File: src/rtl/fetch_unit.sv
// Instruction-fetch stage: owns the PC, issues one outstanding request at a time on the
// SRAM-like instruction bus and hands {pc, inst, adel} to IF/ID via a valid/ready pair.
module fetch_unit #(
    parameter logic [31:0] RESET_PC = 32'hBFC0_0000,
    parameter logic [31:0] PC_STEP  = 32'd4
) (
    input  logic        clk,
    input  logic        rst,
    input  logic        redirect_valid,
    input  logic [31:0] redirect_pc,
    output logic        inst_req,
    output logic [31:0] inst_addr,
    input  logic        inst_addr_ok,
    input  logic        inst_data_ok,
    input  logic [31:0] inst_rdata,
    output logic        out_valid,
    input  logic        out_ready,
    output logic [31:0] out_pc,
    output logic [31:0] out_inst,
    output logic        out_adel
);

    typedef enum logic [1:0] {
        BOOT = 2'd0,
        REQ  = 2'd1,
        WAIT = 2'd2,
        HOLD = 2'd3
    } state_t;

    state_t      state;
    logic [31:0] pc;
    logic        discard;   // a committed request's data must be thrown away
    logic        misaligned;

    assign misaligned = (pc[1:0] != 2'b00);
    assign inst_req   = (state == REQ) && !misaligned;
    assign inst_addr  = pc;
    assign out_valid  = (state == HOLD);

    // NOTE: all state uses non-blocking assignments so every branch reads pre-edge values.
    always_ff @(posedge clk or negedge rst) begin
        if (!rst) begin
            state    <= BOOT;
            pc       <= RESET_PC;
            discard  <= 1'b0;
            out_pc   <= 32'd0;
            out_inst <= 32'd0;
            out_adel <= 1'b0;
        end else begin
            case (state)
                BOOT: begin
                    state <= REQ;
                    if (redirect_valid) pc <= redirect_pc;
                end

                REQ: begin
                    if (redirect_valid) begin
                        pc <= redirect_pc;
                        // Request already accepted by the bus: its data must be dropped.
                        if (inst_req && inst_addr_ok) begin
                            discard <= 1'b1;
                            state   <= WAIT;
                        end
                    end else if (misaligned) begin
                        out_pc   <= pc;
                        out_inst <= 32'd0;
                        out_adel <= 1'b1;
                        state    <= HOLD;
                    end else if (inst_addr_ok) begin
                        state <= WAIT;
                    end
                end

                WAIT: begin
                    if (redirect_valid) begin
                        pc <= redirect_pc;
                        if (inst_data_ok) begin
                            discard <= 1'b0;
                            state   <= REQ;
                        end else begin
                            discard <= 1'b1;
                        end
                    end else if (inst_data_ok) begin
                        if (discard) begin
                            discard <= 1'b0;
                            state   <= REQ;
                        end else begin
                            out_pc   <= pc;
                            out_inst <= inst_rdata;
                            out_adel <= 1'b0;
                            state    <= HOLD;
                        end
                    end
                end

                HOLD: begin
                    if (redirect_valid) begin
                        pc    <= redirect_pc;
                        state <= REQ;
                    end else if (out_ready) begin
                        pc    <= pc + PC_STEP;
                        state <= REQ;
                    end
                end

                default: state <= BOOT;
            endcase
        end
    end

endmodule

File: config.mk
export PLATFORM = asap7
export DESIGN_NAME = fetch_unit
export DESIGN_NICKNAME = d
export VERILOG_FILES = /design/src/rtl/fetch_unit.sv
export SDC_FILE = /design/constraint.sdc
export NUM_CORES = 1
export LEC_CHECK = 0
export BUFFER_PORTS_ARGS = -buffer_cell BUFx3_ASAP7_75t_R
export CORE_MARGIN = 1.2
export CORE_UTILIZATION = 57
export CORNER = TC
export DETAILED_ROUTE_END_ITERATION = 12
export PLACE_DENSITY = 0.95
export RECOVER_POWER = 50
export SLEW_MARGIN = 20
export SYNTH_ARGS = -nofsm -noshare
export SYNTH_HDL_FRONTEND = slang
export SYNTH_SLANG_ARGS = --single-unit
File: constraint.sdc
# times in ps, capacitances in fF
create_clock -name clk -period 620 [get_ports clk]
set_clock_uncertainty 20 [all_clocks]
set_input_delay 31 -clock clk [delete_from_list [all_inputs] [get_ports clk]]
set_output_delay 31 -clock clk [all_outputs]
set_load 10 [all_outputs]
File: asap7_excerpts/config.mk
# Some lines of asap7/config.mk
# A value set with ?= is a default, which the design's own settings replace.
export DONT_USE_CELLS          = *x1p*_ASAP7* *xp*_ASAP7*
export DONT_USE_CELLS          += SDF* ICG*
export PLACE_DENSITY ?= 0.60
export MIN_ROUTING_LAYER       ?= M2
export MIN_CLK_ROUTING_LAYER   ?= M4
export MAX_ROUTING_LAYER       ?= M7
File: asap7_excerpts/tech.lef
# Some lines of asap7/lef/asap7_tech_1x_201209.lef
LAYER M1
  TYPE ROUTING ;
  DIRECTION VERTICAL ;
  PITCH 0.036 ;
  WIDTH 0.018 ;
END M1
LAYER M2
  TYPE ROUTING ;
  DIRECTION HORIZONTAL ;
  WIDTH 0.018 ;
  PITCH 0.045 0.036 ;
END M2
LAYER M3
  TYPE ROUTING ;
  DIRECTION VERTICAL ;
  PITCH 0.036 ;
  WIDTH 0.018 ;
END M3
LAYER M4
  TYPE ROUTING ;
  DIRECTION HORIZONTAL ;
  PITCH 0.048 ;
  WIDTH 0.024 ;
END M4
LAYER M5
  TYPE ROUTING ;
  DIRECTION VERTICAL ;
  PITCH 0.048 ;
  WIDTH 0.024 ;
END M5
LAYER M6
  TYPE ROUTING ;
  DIRECTION HORIZONTAL ;
  PITCH 0.064 ;
  WIDTH 0.032 ;
END M6
LAYER M7
  TYPE ROUTING ;
  DIRECTION VERTICAL ;
  PITCH 0.064 ;
  WIDTH 0.032 ;
  TYPE ROUTING ;
  DIRECTION VERTICAL ;
END M7
# Some lines of asap7/lef/asap7sc7p5t_28_R_1x_220121a.lef
SITE asap7sc7p5t
  CLASS CORE ;
  SIZE 0.054 BY 0.270 ;
END asap7sc7p5t
File: asap7_excerpts/setRC.tcl
# Some lines of asap7/setRC.tcl
# kohm/um and fF/um, for estimates until the routed wires are extracted.
set_layer_rc -layer M2 -resistance 4.62311E-02 -capacitance 1.84542E-01
set_layer_rc -layer M3 -resistance 3.63251E-02 -capacitance 1.53955E-01
set_layer_rc -layer M4 -resistance 2.03083E-02 -capacitance 1.89434E-01
set_layer_rc -layer M5 -resistance 1.93005E-02 -capacitance 1.71593E-01
set_layer_rc -layer M6 -resistance 1.18619E-02 -capacitance 1.76146E-01
set_layer_rc -layer M7 -resistance 1.25311E-02 -capacitance 1.47030E-01
set_wire_rc -signal -resistance 3.23151E-02 -capacitance 1.73323E-01
set_wire_rc -clock -resistance 5.13971E-02 -capacitance 1.44549E-01
File: asap7_excerpts/cells.lib
/* Excerpt of the cell library that the flow read, with its values unchanged. It holds, for a
   selection of cell families, the type with the most instances after synthesis of run 1. Some cells
   of the worst setup path after layout of run 1 are included. Delay tables are given for some arcs
   of that path, cut to the rows and columns near its slews and loads. Of an arc's conditions, only
   those that set its delay on the path are kept. Units and nominal conditions, the same in each
   file, are given once. Other cells, attributes and tables are omitted. */
/* asap7/lib/NLDM/asap7sc7p5t_AO_RVT_TT_nldm_211120.lib.gz */
library (asap7sc7p5t_AO_RVT_TT_nldm_211120) {
  delay_model : table_lookup;
  capacitive_load_unit (1,ff);
  leakage_power_unit : "1pW";
  time_unit : "1ps";
  voltage_unit : "1V";
  nom_temperature : 25;
  nom_voltage : 0.7;
  operating_conditions (PVT_0P7V_25C) {
    process : 1;
    temperature : 25;
    voltage : 0.7;
  }
  lu_table_template (delay_template_7x7_x1) {
    variable_1 : input_net_transition;
    variable_2 : total_output_net_capacitance;
  }
  cell (AO21x2_ASAP7_75t_R) {
    area : 0.10206;
    pin (Y) {
      direction : output;
      function : "(A1 * A2) + (B)";
      timing () {
        related_pin : "B";
        timing_sense : positive_unate;
        timing_type : combinational;
        when : "(!A1 * A2)";
        cell_rise (delay_template_7x7_x1) {
          index_1 ("40, 80");
          index_2 ("23.04, 46.08");
          values ( \
            "69.6303, 115.288", \
            "76.815, 122.396" \
          );
        }
      }
    }
    pin (A1) {
      direction : input;
      capacitance : 0.556339;
    }
    pin (A2) {
      direction : input;
      capacitance : 0.5718;
    }
    pin (B) {
      direction : input;
      capacitance : 0.572446;
    }
  }
}
/* asap7/lib/NLDM/asap7sc7p5t_INVBUF_RVT_TT_nldm_220122.lib.gz */
library (asap7sc7p5t_INVBUF_RVT_TT_nldm_211120) {
  lu_table_template (delay_template_7x7_x1) {
    variable_1 : input_net_transition;
    variable_2 : total_output_net_capacitance;
  }
  cell (INVx1_ASAP7_75t_R) {
    area : 0.04374;
    leakage_power () {
      value : 51.1588;
    }
    pin (Y) {
      direction : output;
      function : "!A";
      timing () {
        related_pin : "A";
        timing_sense : negative_unate;
        timing_type : combinational;
        cell_rise (delay_template_7x7_x1) {
          index_1 ("20, 40, 80");
          index_2 ("1.44, 2.88, 5.76");
          values ( \
            "15.2686, 21.1646, 32.4575", \
            "20.6986, 28.2361, 39.9619", \
            "28.1233, 38.7407, 54.3196" \
          );
        }
      }
    }
    pin (A) {
      direction : input;
      capacitance : 0.619928;
    }
  }
}
/* asap7/lib/NLDM/asap7sc7p5t_OA_RVT_TT_nldm_211120.lib.gz */
library (asap7sc7p5t_OA_RVT_TT_nldm_211120) {
  cell (OA21x2_ASAP7_75t_R) {
    area : 0.10206;
    leakage_power () {
      value : 177.822;
    }
    pin (Y) {
      direction : output;
      function : "(A1 * B) + (A2 * B)";
    }
    pin (A1) {
      direction : input;
      capacitance : 0.554684;
    }
    pin (A2) {
      direction : input;
      capacitance : 0.584891;
    }
    pin (B) {
      direction : input;
      capacitance : 0.572654;
    }
  }
}
/* asap7/lib/NLDM/asap7sc7p5t_SEQ_RVT_TT_nldm_220123.lib */
library (asap7sc7p5t_SEQ_RVT_TT_nldm_220123) {
  lu_table_template (delay_template_7x7) {
    variable_1 : input_net_transition;
    variable_2 : total_output_net_capacitance;
  }
  cell (DFFASRHQNx1_ASAP7_75t_R) {
    area : 0.37908;
    leakage_power () {
      value : 288.555;
    }
    pin (QN) {
      direction : output;
      function : "IQN";
      timing () {
        related_pin : "CLK";
        timing_sense : non_unate;
        timing_type : rising_edge;
        cell_fall (delay_template_7x7) {
          index_1 ("10, 20, 40, 80");
          index_2 ("1.44, 2.88, 5.76");
          values ( \
            "59.8579, 68.9454, 82.3745", \
            "63.2169, 72.3062, 85.7377", \
            "68.8819, 77.9739, 91.4094", \
            "77.1001, 86.1947, 99.6339" \
          );
        }
      }
    }
    pin (CLK) {
      direction : input;
      capacitance : 0.462899;
    }
    pin (D) {
      direction : input;
      capacitance : 0.561679;
    }
    pin (RESETN) {
      direction : input;
      capacitance : 0.73979;
    }
    pin (SETN) {
      direction : input;
      capacitance : 1.07945;
    }
    ff (IQN,IQNN) {
      clear : "!SETN";
      clocked_on : "CLK";
      next_state : "!D";
      preset : "!RESETN";
    }
  }
}
/* asap7/lib/NLDM/asap7sc7p5t_SIMPLE_RVT_TT_nldm_211120.lib.gz */
library (asap7sc7p5t_SIMPLE_RVT_TT_nldm_211120) {
  lu_table_template (delay_template_7x7_x1) {
    variable_1 : input_net_transition;
    variable_2 : total_output_net_capacitance;
  }
  cell (AND4x1_ASAP7_75t_R) {
    area : 0.10206;
    pin (Y) {
      direction : output;
      function : "(A * B * C * D)";
      timing () {
        related_pin : "B";
        timing_sense : positive_unate;
        timing_type : combinational;
        cell_rise (delay_template_7x7_x1) {
          index_1 ("20, 40, 80");
          index_2 ("2.88, 5.76, 11.52");
          values ( \
            "42.3627, 54.6418, 77.7874", \
            "46.6872, 59.0501, 82.215", \
            "53.5603, 66.1227, 89.52" \
          );
        }
      }
    }
    pin (A) {
      direction : input;
      capacitance : 0.59462;
    }
    pin (B) {
      direction : input;
      capacitance : 0.552521;
    }
    pin (C) {
      direction : input;
      capacitance : 0.549304;
    }
    pin (D) {
      direction : input;
      capacitance : 0.567779;
    }
  }
}
Yosys cells after proc, flatten, opt, wreduce, memory -nomap -nowiden

Cells that the tools add are included.

Flip-flop bits (word level): 100
Output and inout bits: 99
Input port bits: 70

Mux-type cells: 39
Reduce and logical (&&, ||, !) cells: 11
Equal/unequal tests: 15
Add/sub/neg operators: 1

Operators by type and width:

| operator              | count |
|---|---|
| $mux 32               | 13 |
| $pmux 32 s2           | 3 |
| $add 32x3->32 const B | 1 |
| $mux 2                | 10 |
| $ne 2x2->1 const B    | 6 |
| $mux 1                | 10 |
| $pmux 2 s4            | 1 |
| $reduce_and 4->1      | 2 |
| $ne 3x2->1 const B    | 2 |
| $reduce_and 6->1      | 1 |
| $eq 2x2->1 const B    | 2 |
| $ne 2x1->1 const B    | 2 |
| $ne 4x4->1 const B    | 1 |
| $pmux 1 s2            | 2 |
| $reduce_bool 2->1     | 2 |
| $ne 3x3->1 const B    | 1 |
| $reduce_or 3->1       | 1 |
| $eq 2x1->1 const B    | 1 |
| $logic_and 1x1->1     | 2 |
| $logic_not 2->1       | 1 |
| $reduce_and 2->1      | 1 |
| $logic_not 1->1       | 1 |

Depth between registers and ports, before layout

Gate-level depths: netlist of run 1.

Word-level depth: 7
Mapped depth: 8
Mapped depth without buffers: 6

Worst setup path after synthesis of run 1

Ideal clock, no wire load.

Path kind: reg2reg
Start point: reg state[1]
End point: reg pc[25] (netlist: inst_addr[25])
Slack: 270.4 ps
Library setup time: 8.4 ps
Buffers on the path: 0
Stages on the path, launching flop included: 7
Data required time: 591.6 ps
Arrival: 321.3 ps
Cells stage by stage: DFFASRHQNx1 > OR2x2 > INVx1 > NAND2x1 > OR5x1 > XNOR2x1 > OA21x2

RTL lines:

| what                              | RTL line | source |
|---|---|---|
| start: declaration                | 30       | `state_t state;` |
| start signal: assignment          | 43       | `state <= BOOT;` |
| start signal: assignment          | 52       | `state <= REQ;` |
| start signal: assignment          | 62       | `state <= WAIT;` |
| $eq 2x2->1 *                      | n/a      |  |
| net out_valid                     | 16       | `output logic out_valid,` |
| $ne 3x2->1 (no source line)       | n/a      |  |
| $reduce_and 2->1 (no source line) | n/a      |  |
| end signal: assignment            | 53       | `if (redirect_valid) pc <= redirect_pc;` |
| end signal: assignment            | 58       | `pc <= redirect_pc;` |
| end signal: assignment            | 76       | `pc <= redirect_pc;` |
| end: declaration                  | 31       | `logic [31:0] pc;` |

The timed path passes the listed nets; every way through them passes the cells marked *.
A chain may end at the register's enable or synchronous reset.

Worst setup path in the final report of run 1

Start point: reg state[0]
End point: reg out_inst[31]

Longest elaborated chain between the ends: 3

RTL lines:

| what                                                                    | RTL line | source |
|---|---|---|
| $eq 2x1->1 / $eq 2x2->1 (equally long branches)                         | 50       | `case (state)` |
| $ne 2x2->1 (no source line) / $reduce_bool 2->1 (equally long branches) | n/a      |  |
| $reduce_and 6->1 (no source line)                                       | n/a      |  |
| end signal: assignment                                                  | 89       | `out_inst <= inst_rdata;` |
| end: declaration                                                        | 19       | `output logic [31:0] out_inst,` |

Several ways; a longest one is shown, not always the timed one.

The excerpt's cells in the synthesized netlist of run 1

Cells by type:

| library cell     | count | total area (um^2) |
|---|---|---|
| INVx1            | 115   | 5.030 |
| DFFASRHQNx1      | 100   | 37.908 |
| OA21x2           | 45    | 4.593 |
| AND4x1           | 3     | 0.306 |
| other types (30) | 251   | 26.273 |
| total            | 514   | 74.110 |

Worst setup path after layout of run 1, arc by arc

Loads are pin plus wire capacitance. Wire resistance can move a delay away from a plain table lookup.

Path kind: reg2reg
Clock arrival at the launching flip-flop: 67.2 ps

Arc by arc:

| library cell | pins      | edges        | wire delay to the input (ps) | slew at the input (ps) | fanout | load capacitance (fF) | arc delay (ps) | output arrival (ps) |
|---|---|---|---|---|---|---|---|---|
| DFFASRHQNx1  | CLK -> QN | rise -> fall | 0.0                          | 28.8                   | 8      | 5.57                  | 87.1           | 154.3 |
| INVx1        | A -> Y    | fall -> rise | 0.2                          | 56.9                   | 4      | 2.68                  | 31.3           | 185.8 |
| AND4x1       | B -> Y    | rise -> rise | 0.3                          | 37.4                   | 8      | 6.83                  | 62.5           | 248.6 |
| AO21x2       | B -> Y    | rise -> rise | 0.5                          | 69.3                   | 29     | 27.46                 | 77.1           | 326.2 |
| BUFx6f       | A -> Y    | rise -> rise | 14.2                         | 142.3                  | 64     | 47.38                 | 63.6           | 404.1 |
| AO22x1       | B1 -> Y   | rise -> rise | 14.3                         | 93.2                   | 1      | 0.71                  | 34.2           | 452.6 |
| BUFx2        | A -> Y    | rise -> rise | 0.1                          | 16.8                   | 1      | 0.85                  | 19.8           | 472.4 |

Arrival: 472.5 ps
Data required time: 650.8 ps
Slack: 178.3 ps

==> run metrics, run 1 <==
Die Outline Area 190 sq um; Row Count 41; Diodes inserted 0; worst-path maximum fanout 64; Synth Area per Inst 0.144 sq um; CTS tree done; commonest register cell after synthesis DFFASRHQNx1; Routed WL 2.25 mm; unrepaired setup endpoints after global routing no; Final Total Pwr 854 uW; DR WL/cell 2.15 microns; Routed Antenna Nets 0; CTS clk-pin slew, worst paths 29 ps; # setup viols final 0; # nets final 1026; largest net degree at the start of global routing 65; Detailed Routing Iterations Pass 1 4; most frequent cells in the layout BUFx2, BUFx3, INVx1; worst slew pin tran 245 ps; asr flop ratio synth 1.00; HPWL Detailed 1.37 mm; WS Path Type reg -> reg; sequential-to-total area share from yosys stat 0.512; Lkg Pwr 0.0808 uW; synth warn 1; Vias 7134; peak supply drop 0.00356 V; Slew HR 0.235; Power Dens Cells 7880 nW/um^2; core area 126 sq um; crit path DAT 473 ps; # IOs 169; Seq cells post-synth 100; Mapped Area 74.1 sq um; root buf cell BUFx4; clock power share 0.138; Sw Pwr 412 uW; maxcap violations 0; share of power burned in registers 0.319; Logic pwr share 0.543; Worst Hold Class in -> reg; post-CTS setup buffer count 0; first-pass GRT wire length 3.41 mm; all-layer global routing usage 0.138; internal power 442 uW; Synth Instances 514; CTS Buf Count 9; Worst EP required 651 ps; most common cell after layout, fill and taps aside BUFx2; Synth-to-Final Area Change 46.4%; hold violation total from the final report 0; crit share post-route 0.712; Placer Congestion 0.610; Highest Clock Rate 2260 MHz; 1st-iter DRT viols 232; Starting Density 0.590; status finished, final reports clean; drc violations 0; switch share 0.482; Yosys cell types 34; die height 13.8 microns; post-layout util 0.864; Post-Route Setup TNS 0 ps; vias in the first global route 6548; grt ovf 0; clk buf depth 2; fraction of layout cells with a size suffix above 1 0.477; crit path capture type register; Die X 13.8 microns; Buffers on Ports 168; vias per cell 6.84; worst hold slack 4.29 ps; worst skew pair latency 68 ps; post-CTS sizing 0; startpoint type of the worst setup path register; CTS HTree Levels 3; Clock Sinks 100; final slew viol count 0; Final min period 442 ps
## per-stage QoR
| step | setup WS [ps] | cell area, sq um | std cells |
|---|---|---|---|
| global placement | 234 | 93.5 | 838 |
| global route | 178 | 108 | 1043 |
| finish | 178 | 108 | 1043 |
| floorplan | 270 | 78.4 | 613 |
| CTS | 204 | 108 | 1027 |
| detailed placement | 222 | 93.5 | 838 |
## power by group through the flow
| stage | Combinational [uW] | Clock, uW | Sequential, uW |
|---|---|---|---|
| 4_1_cts | 465 | 116 | 271 |
| 2_1_floorplan | 347 | 0 | 267 |
| 3_3_place_gp | 437 | 0 | 274 |
| 3_5_place_dp | 442 | 0 | 276 |
| 5_1_grt | 476 | 123 | 275 |
| 6_report | 464 | 118 | 273 |
## repair_timing
action	in CTS	in global routing
hold endpoints to repair	111	10
hold buffers	173	16
endpoints found under the setup margin	0	0
## cell usage after synthesis, drive strengths merged (6+ instances only)
library cell	count	area share
INV	115	0.068
DFFASRHQN	100	0.51
OA21	45	0.062
NAND2	34	0.040
AO22	32	0.057
BUF	28	0.031
OR3	26	0.031
AO21	25	0.030
OR4	22	0.031
OAI22	10	0.020
AND2	9	0.011
OA211	9	0.014
OR2	9	0.011
AOI22	7	0.014
NOR2	7	0.0083
AOI21	6	0.0094
## registers in the layout (all words and copies together) (netlist names)
name / count
discard: 1
inst_addr: 32
out_adel: 1
out_inst: 32
out_pc: 32
state: 2
## path summary, 6_finish.rpt
kind,slack (ps),start,depth (start not counted),to
max in group asynchronous,465,rst,5,out_inst[23]
worst max-delay path,178,state[0],6,out_inst[31]
worst min-delay path,4,redirect_pc[17],4,inst_addr[17]
worst min register to register,38,out_pc[0],1,out_pc[0]
worst max register to register,178,state[0],6,out_inst[31]
min in group asynchronous,21,rst,5,inst_addr[22]
## cell type report
class | instances | area, sq um
Clock inverter | 2 | 0.146
Tap cell | 82 | 2.39
Inverter | 115 | 5.03
Fill cell | 473 | 17.0
Sequential cell | 100 | 37.9
Tie cell | 100 | 4.37
Clock buffer | 14 | 1.78
Timing Repair Buffer | 360 | 28.1
Multi-Input combinational cell | 270 | 28.8
## logic make-up after synthesis
family | share of synthesized area
simple gates | 0.147
other cells | 0.000590
buf+inv | 0.0994
xor+xnor | 0.0112
flops | 0.512
compound gates | 0.231
## metal layers
layer / routed length, microns / track usage / vias to the layer above
M7: 0 / 0 / -
M2: 647 / 0.299 / 3697
M3: 1170 / 0.294 / 820
M1: - / - / 2504
M5: 82 / 0.0373 / 0
M6: 0 / 0 / 0
M4: 346 / 0.0435 / 113
## worst max-delay path: stages (launching register included)
cell and delay (ps):
DFFASRHQNx1 87, INVx1 31, AND4x1 62, AO21x2 77, BUFx6f 64, AO22x1 34
BUFx2 20
No activity file was read; power rests on OpenSTA's default activity.
==> run 2, diff against run 1 <==
CORE_UTILIZATION = 48   (was 57)
PLACE_DENSITY = 0.89   (was 0.95)
clock period = 400 ps   (was 620 ps; I/O delays follow)
==> run 2 against run 1 <==
Effect of this change:
- die area rose by 15%
- wire length fell by 1.2%
- combinational power rose by 58%
- first-iteration DRC count is 19% lower
- cell area up 3.7%
- sequential cell count did not move
- final cell count increased by 6.1%
- sequential share of layout area fell by 1.2 points
- clock-buffer cell count down 4
- utilization down 12 points
- fmax rose by 19%
- largest cell class unchanged
- critical path type unchanged
- global-route usage down 2.5 points
==> run metrics, run 2 (synthesis results as in run 1) <==
status finished, final reports clean; post-CTS sizing 0; cts hold-fix bufs 177; crit share post-route 0.929; Worst EP required 435 ps; worst-path maximum fanout 14; Die Outline Area 220 sq um; Placer Congestion 0.620; most frequent cells in the layout BUFx2, BUFx3, INVx1; Routed WL 2.22 mm; 1st-iter DRT viols 189; maxcap violations 0; Final min period 371 ps; Lkg Pwr 0.0848 uW; HPWL Detailed 1.33 mm; Synth-to-Final Area Change 51.8%; Die X 14.8 microns; Starting Density 0.493; fraction of layout cells with a size suffix above 1 0.505; DR WL/cell 2.00 microns; Vias 7264; Worst Hold Class in -> reg; Worst Setup SP inst_addr[8]; worst skew pair latency 68 ps; Highest Clock Rate 2690 MHz; final slew viol count 0; Clock Sinks 100; design area 112 sq um; Row Count 45; worst setup margin 28.6 ps; root buf cell BUFx4; M3 wire len 1.09 mm; CTS HTree Levels 3; Routed Antenna Nets 0; grt ovf 0; reg2reg start inst_addr[8]; peak supply drop 0.00431 V; first-pass GRT wire length 3.26 mm; wire length on M2 676 microns; die height 14.8 microns; largest net degree at the start of global routing 74; all-layer global routing usage 0.113; Power Dens Cells 11600 nW/um^2; Placed Area 94.4 sq um; Worst Min Path Start redirect_pc[10]; CTS tree done; vias in the first global route 6409; Slew HR 0.308; # nets final 1082; CTS Buf Count 9; post-CTS setup buffer count 0; startpoint type of the worst setup path register; vias per cell 6.56; worst slack, placed 51.6 ps; hold violation total from the final report 0; core area 150 sq um; CTS clk-pin slew, worst paths 29 ps; worst hold slack 1.66 ps; worst slew pin tran 222 ps; unrepaired setup endpoints after global routing no; DR WL M4 342 microns; Post-Route Setup TNS 0 ps; clk buf depth 2; most common cell after layout, fill and taps aside BUFx2; crit path capture type register; WS Path Type reg -> reg; Diodes inserted 0; # IOs 169; drc violations 0; Detailed Routing Iterations Pass 1 4; Buffers on Ports 168; # setup viols final 0; crit path DAT 406 ps
run 2: metrics by stage:
| stage | total power, uW | std cells | utilization |
|---|---|---|---|
| finish | 1300 | 1107 | 0.749 |
| global route | 1340 | 1107 | 0.749 |
| CTS | 1300 | 1046 | 0.724 |
| detailed placement | 1110 | 853 | 0.629 |
| global placement | 1110 | 853 | 0.629 |
| floorplan | 952 | 613 | - |
run 2: path summary, 6_finish.rpt:
check / endpoint / slack, ps / cells past startpoint
setup / recovery: inst_addr[31] / 29 / 6
hold / removal: inst_addr[10] / 2 / 5
setup reg to reg: inst_addr[31] / 29 / 6
hold reg to reg: out_pc[1] / 37 / 1
max in group asynchronous: out_pc[1] / 250 / 6
min in group asynchronous: inst_addr[11] / 25 / 6
run 2: critical path, stage by stage, from the launching register on:
cell and delay [ps]:
DFFASRHQNx1 81, OR5x1 61, OR4x2 70, OR4x1 56, AO21x1 30, AOI22x1 15
BUFx2 22
run 2: layout make-up:
class | count | area [sq um]
tie | 100 | 4.37
timing repair buffer | 416 | 32.3
clock inverter | 6 | 0.481
fill | 695 | 37.7
clock buffer | 10 | 0.991
sequential | 100 | 37.9
tap | 90 | 2.62
multi-input combinational | 270 | 28.8
inverter | 115 | 5.03
run 2: power by group:
group / internal, uW / switching [uW]
Sequential: 351 / 67.0
Clock: 50.2 / 102
Combinational: 263 / 470
Total: 665 / 639
run 2: layer usage:
layer  global-route usage  vias to the layer above
M6                      0                        0
M2                  0.254                     3749
M3                  0.224                      784
M4                 0.0341                      113
M5                 0.0401                        2
M7                      0                        -
M1                      -                     2616
==> run 3, diff against run 2 <==
CORE_UTILIZATION = 45   (was 48)
PLACE_DENSITY = 0.85   (was 0.89)
==> run 3 against run 2 <==
Effect of this change:
- setup slack got worse by 6.9 ps
- clock-buffer cell count is 2 higher
- non-clock buffer count down 4
- die area rose by 5.6%
- global-route usage fell by 0.58 points
- sequential cell count did not move
- critical path depth stayed put
- sequential share of layout area unchanged
- register-to-register slack lost 7 ps
- utilization fell by 3.8 points
- combinational power barely moved
- largest cell class unchanged
==> run metrics, run 3 (synthesis results as in run 1) <==
status finished, final reports clean; Placer Congestion 0.617; startpoint type of the worst setup path register; CTS Buf Count 9; CTS HTree Levels 3; largest net degree at the start of global routing 71; internal power 685 uW; vias in the first global route 6235; crit path to out_inst[23]; reg2reg start state[0]; Row Count 46; r2r setup slk 22 ps; Lkg Pwr 0.0849 uW; Final Total Pwr 1320 uW; root buf cell BUFx4; Post-Route Setup TNS 0 ps; crit share post-route 0.946; final slew viol count 0; Worst Hold Class in -> reg; Worst Reg2Reg Path Length in Cells 6; peak supply drop 0.00358 V; post-CTS sizing 0; Clock Sinks 100; HPWL Detailed 1.35 mm; Synth-to-Final Area Change 51.8%; crit path DAT 409 ps; worst slew pin tran 165 ps; first-pass GRT wire length 3.19 mm; switch share 0.482; # IOs 169; RR Endpoint out_inst[23]; hold violation total from the final report 0; drc violations 0; post-CTS setup buffer count 0; Detailed Routing Iterations Pass 1 6; share of power burned in registers 0.316; Routed Antenna Nets 0; crit path capture type register; CTS tree done; Vias 7103; core area 158 sq um; maxcap violations 0; Buffers on Ports 168; worst skew pair latency 67 ps; Placed Cells 854; fraction of layout cells with a size suffix above 1 0.503; clock power share 0.130; Power Dens Cells 11800 nW/um^2; Final Non-Filler Cells 1105; worst-path maximum fanout 68; Die Outline Area 232 sq um; Slew HR 0.483; Logic pwr share 0.554; 1st-iter DRT viols 205; unrepaired setup endpoints after global routing no; Final min period 378 ps; Starting Density 0.468; vias per cell 6.43; Diodes inserted 0; most frequent cells in the layout BUFx2, BUFx3, INVx1; # nets final 1078; Worst Setup SP state[0]; Worst EP required 430 ps; all-layer global routing usage 0.107; clk buf depth 2; die height 15.2 microns; CTS clk-pin slew, worst paths 30 ps; grt ovf 0; Routed WL 2.15 mm; Highest Clock Rate 2640 MHz; # setup viols final 0; most common cell after layout, fill and taps aside BUFx2; WS Path Type reg -> reg; Die X 15.2 microns; DR WL/cell 1.94 microns; Sw Pwr 639 uW
==> run 3: cell count changes in the layout (fill, tap and decap cells not counted), sizes merged <==
cell,change
INV,-2
BUF,-2
==> run 3: metrics by stage <==
stage / hold WS (ps) / cell area (sq um) / util / setup slack (ps)
6_report: 0.938 / 112 / 0.711 / 21.7
5_1_grt: -1.86 / 112 / 0.711 / 22.9
4_1_cts: -37.0 / 109 / 0.689 / 35.9
3_5_place_dp: 23.6 / 94.4 / 0.596 / 52.8
3_3_place_gp: 23.7 / 94.4 / 0.596 / 54.8
2_1_floorplan: -26.7 / 78.4 / - / 50.4
==> run 3: worst max-delay path: stages (launching register included) <==
cell,delay (ps)
DFFASRHQNx1,85
INVx1,30
AND4x1,59
AO21x2,31
BUFx6f,30
AO22x1,42
BUFx2,21
==> run 3: metal layers <==
| layer | part of all wire | vias to the layer above | wire length [microns] | global-route usage |
|---|---|---|---|---|
| M7 | 0 | - | 0 | 0 |
| M5 | 0.041 | 2 | 88 | 0.0307 |
| M2 | 0.32 | 3732 | 679 | 0.246 |
| M4 | 0.15 | 91 | 312 | 0.0291 |
| M6 | 0.00093 | 0 | 2 | 0 |
| M3 | 0.49 | 671 | 1060 | 0.217 |
| M1 | - | 2607 | - | - |
==> run 3: area by class of cell <==
class	count	area, sq um
Tie cell	100	4.37
Timing Repair Buffer	412	31.9
Clock inverter	4	0.365
Inverter	115	5.03
Sequential cell	100	37.9
Tap cell	92	2.68
Multi-Input combinational cell	270	28.8
Fill cell	785	45.8
Clock buffer	12	1.40
==> run 3: what timing repair did <==
item / in CTS / in global routing
hold endpoints to repair: 127 / 131
endpoints found under the setup margin: 0 / 0
hold buffers: 176 / 57
==> run 3: how the worst min path moves through the flow <==
stage,start,to,cells past startpoint
2_1_floorplan,rst,inst_addr[22],0
3_3_place_gp,redirect_pc[3],inst_addr[3],2
3_5_place_dp,redirect_pc[3],inst_addr[3],2
4_1_cts,redirect_pc[21],inst_addr[21],3
5_1_grt,inst_rdata[14],out_inst[14],5
6_report,inst_rdata[14],out_inst[14],5
==> run 3: power by group through the flow <==
| stage | Sequential (uW) | Combinational, uW | Clock, uW |
|---|---|---|---|
| after floorplan | 414 | 538 | 0 |
| after global placement | 424 | 687 | 0 |
| after detailed placement | 425 | 690 | 0 |
| after CTS | 417 | 728 | 173 |
| after global routing | 422 | 757 | 181 |
| final | 418 | 734 | 172 |
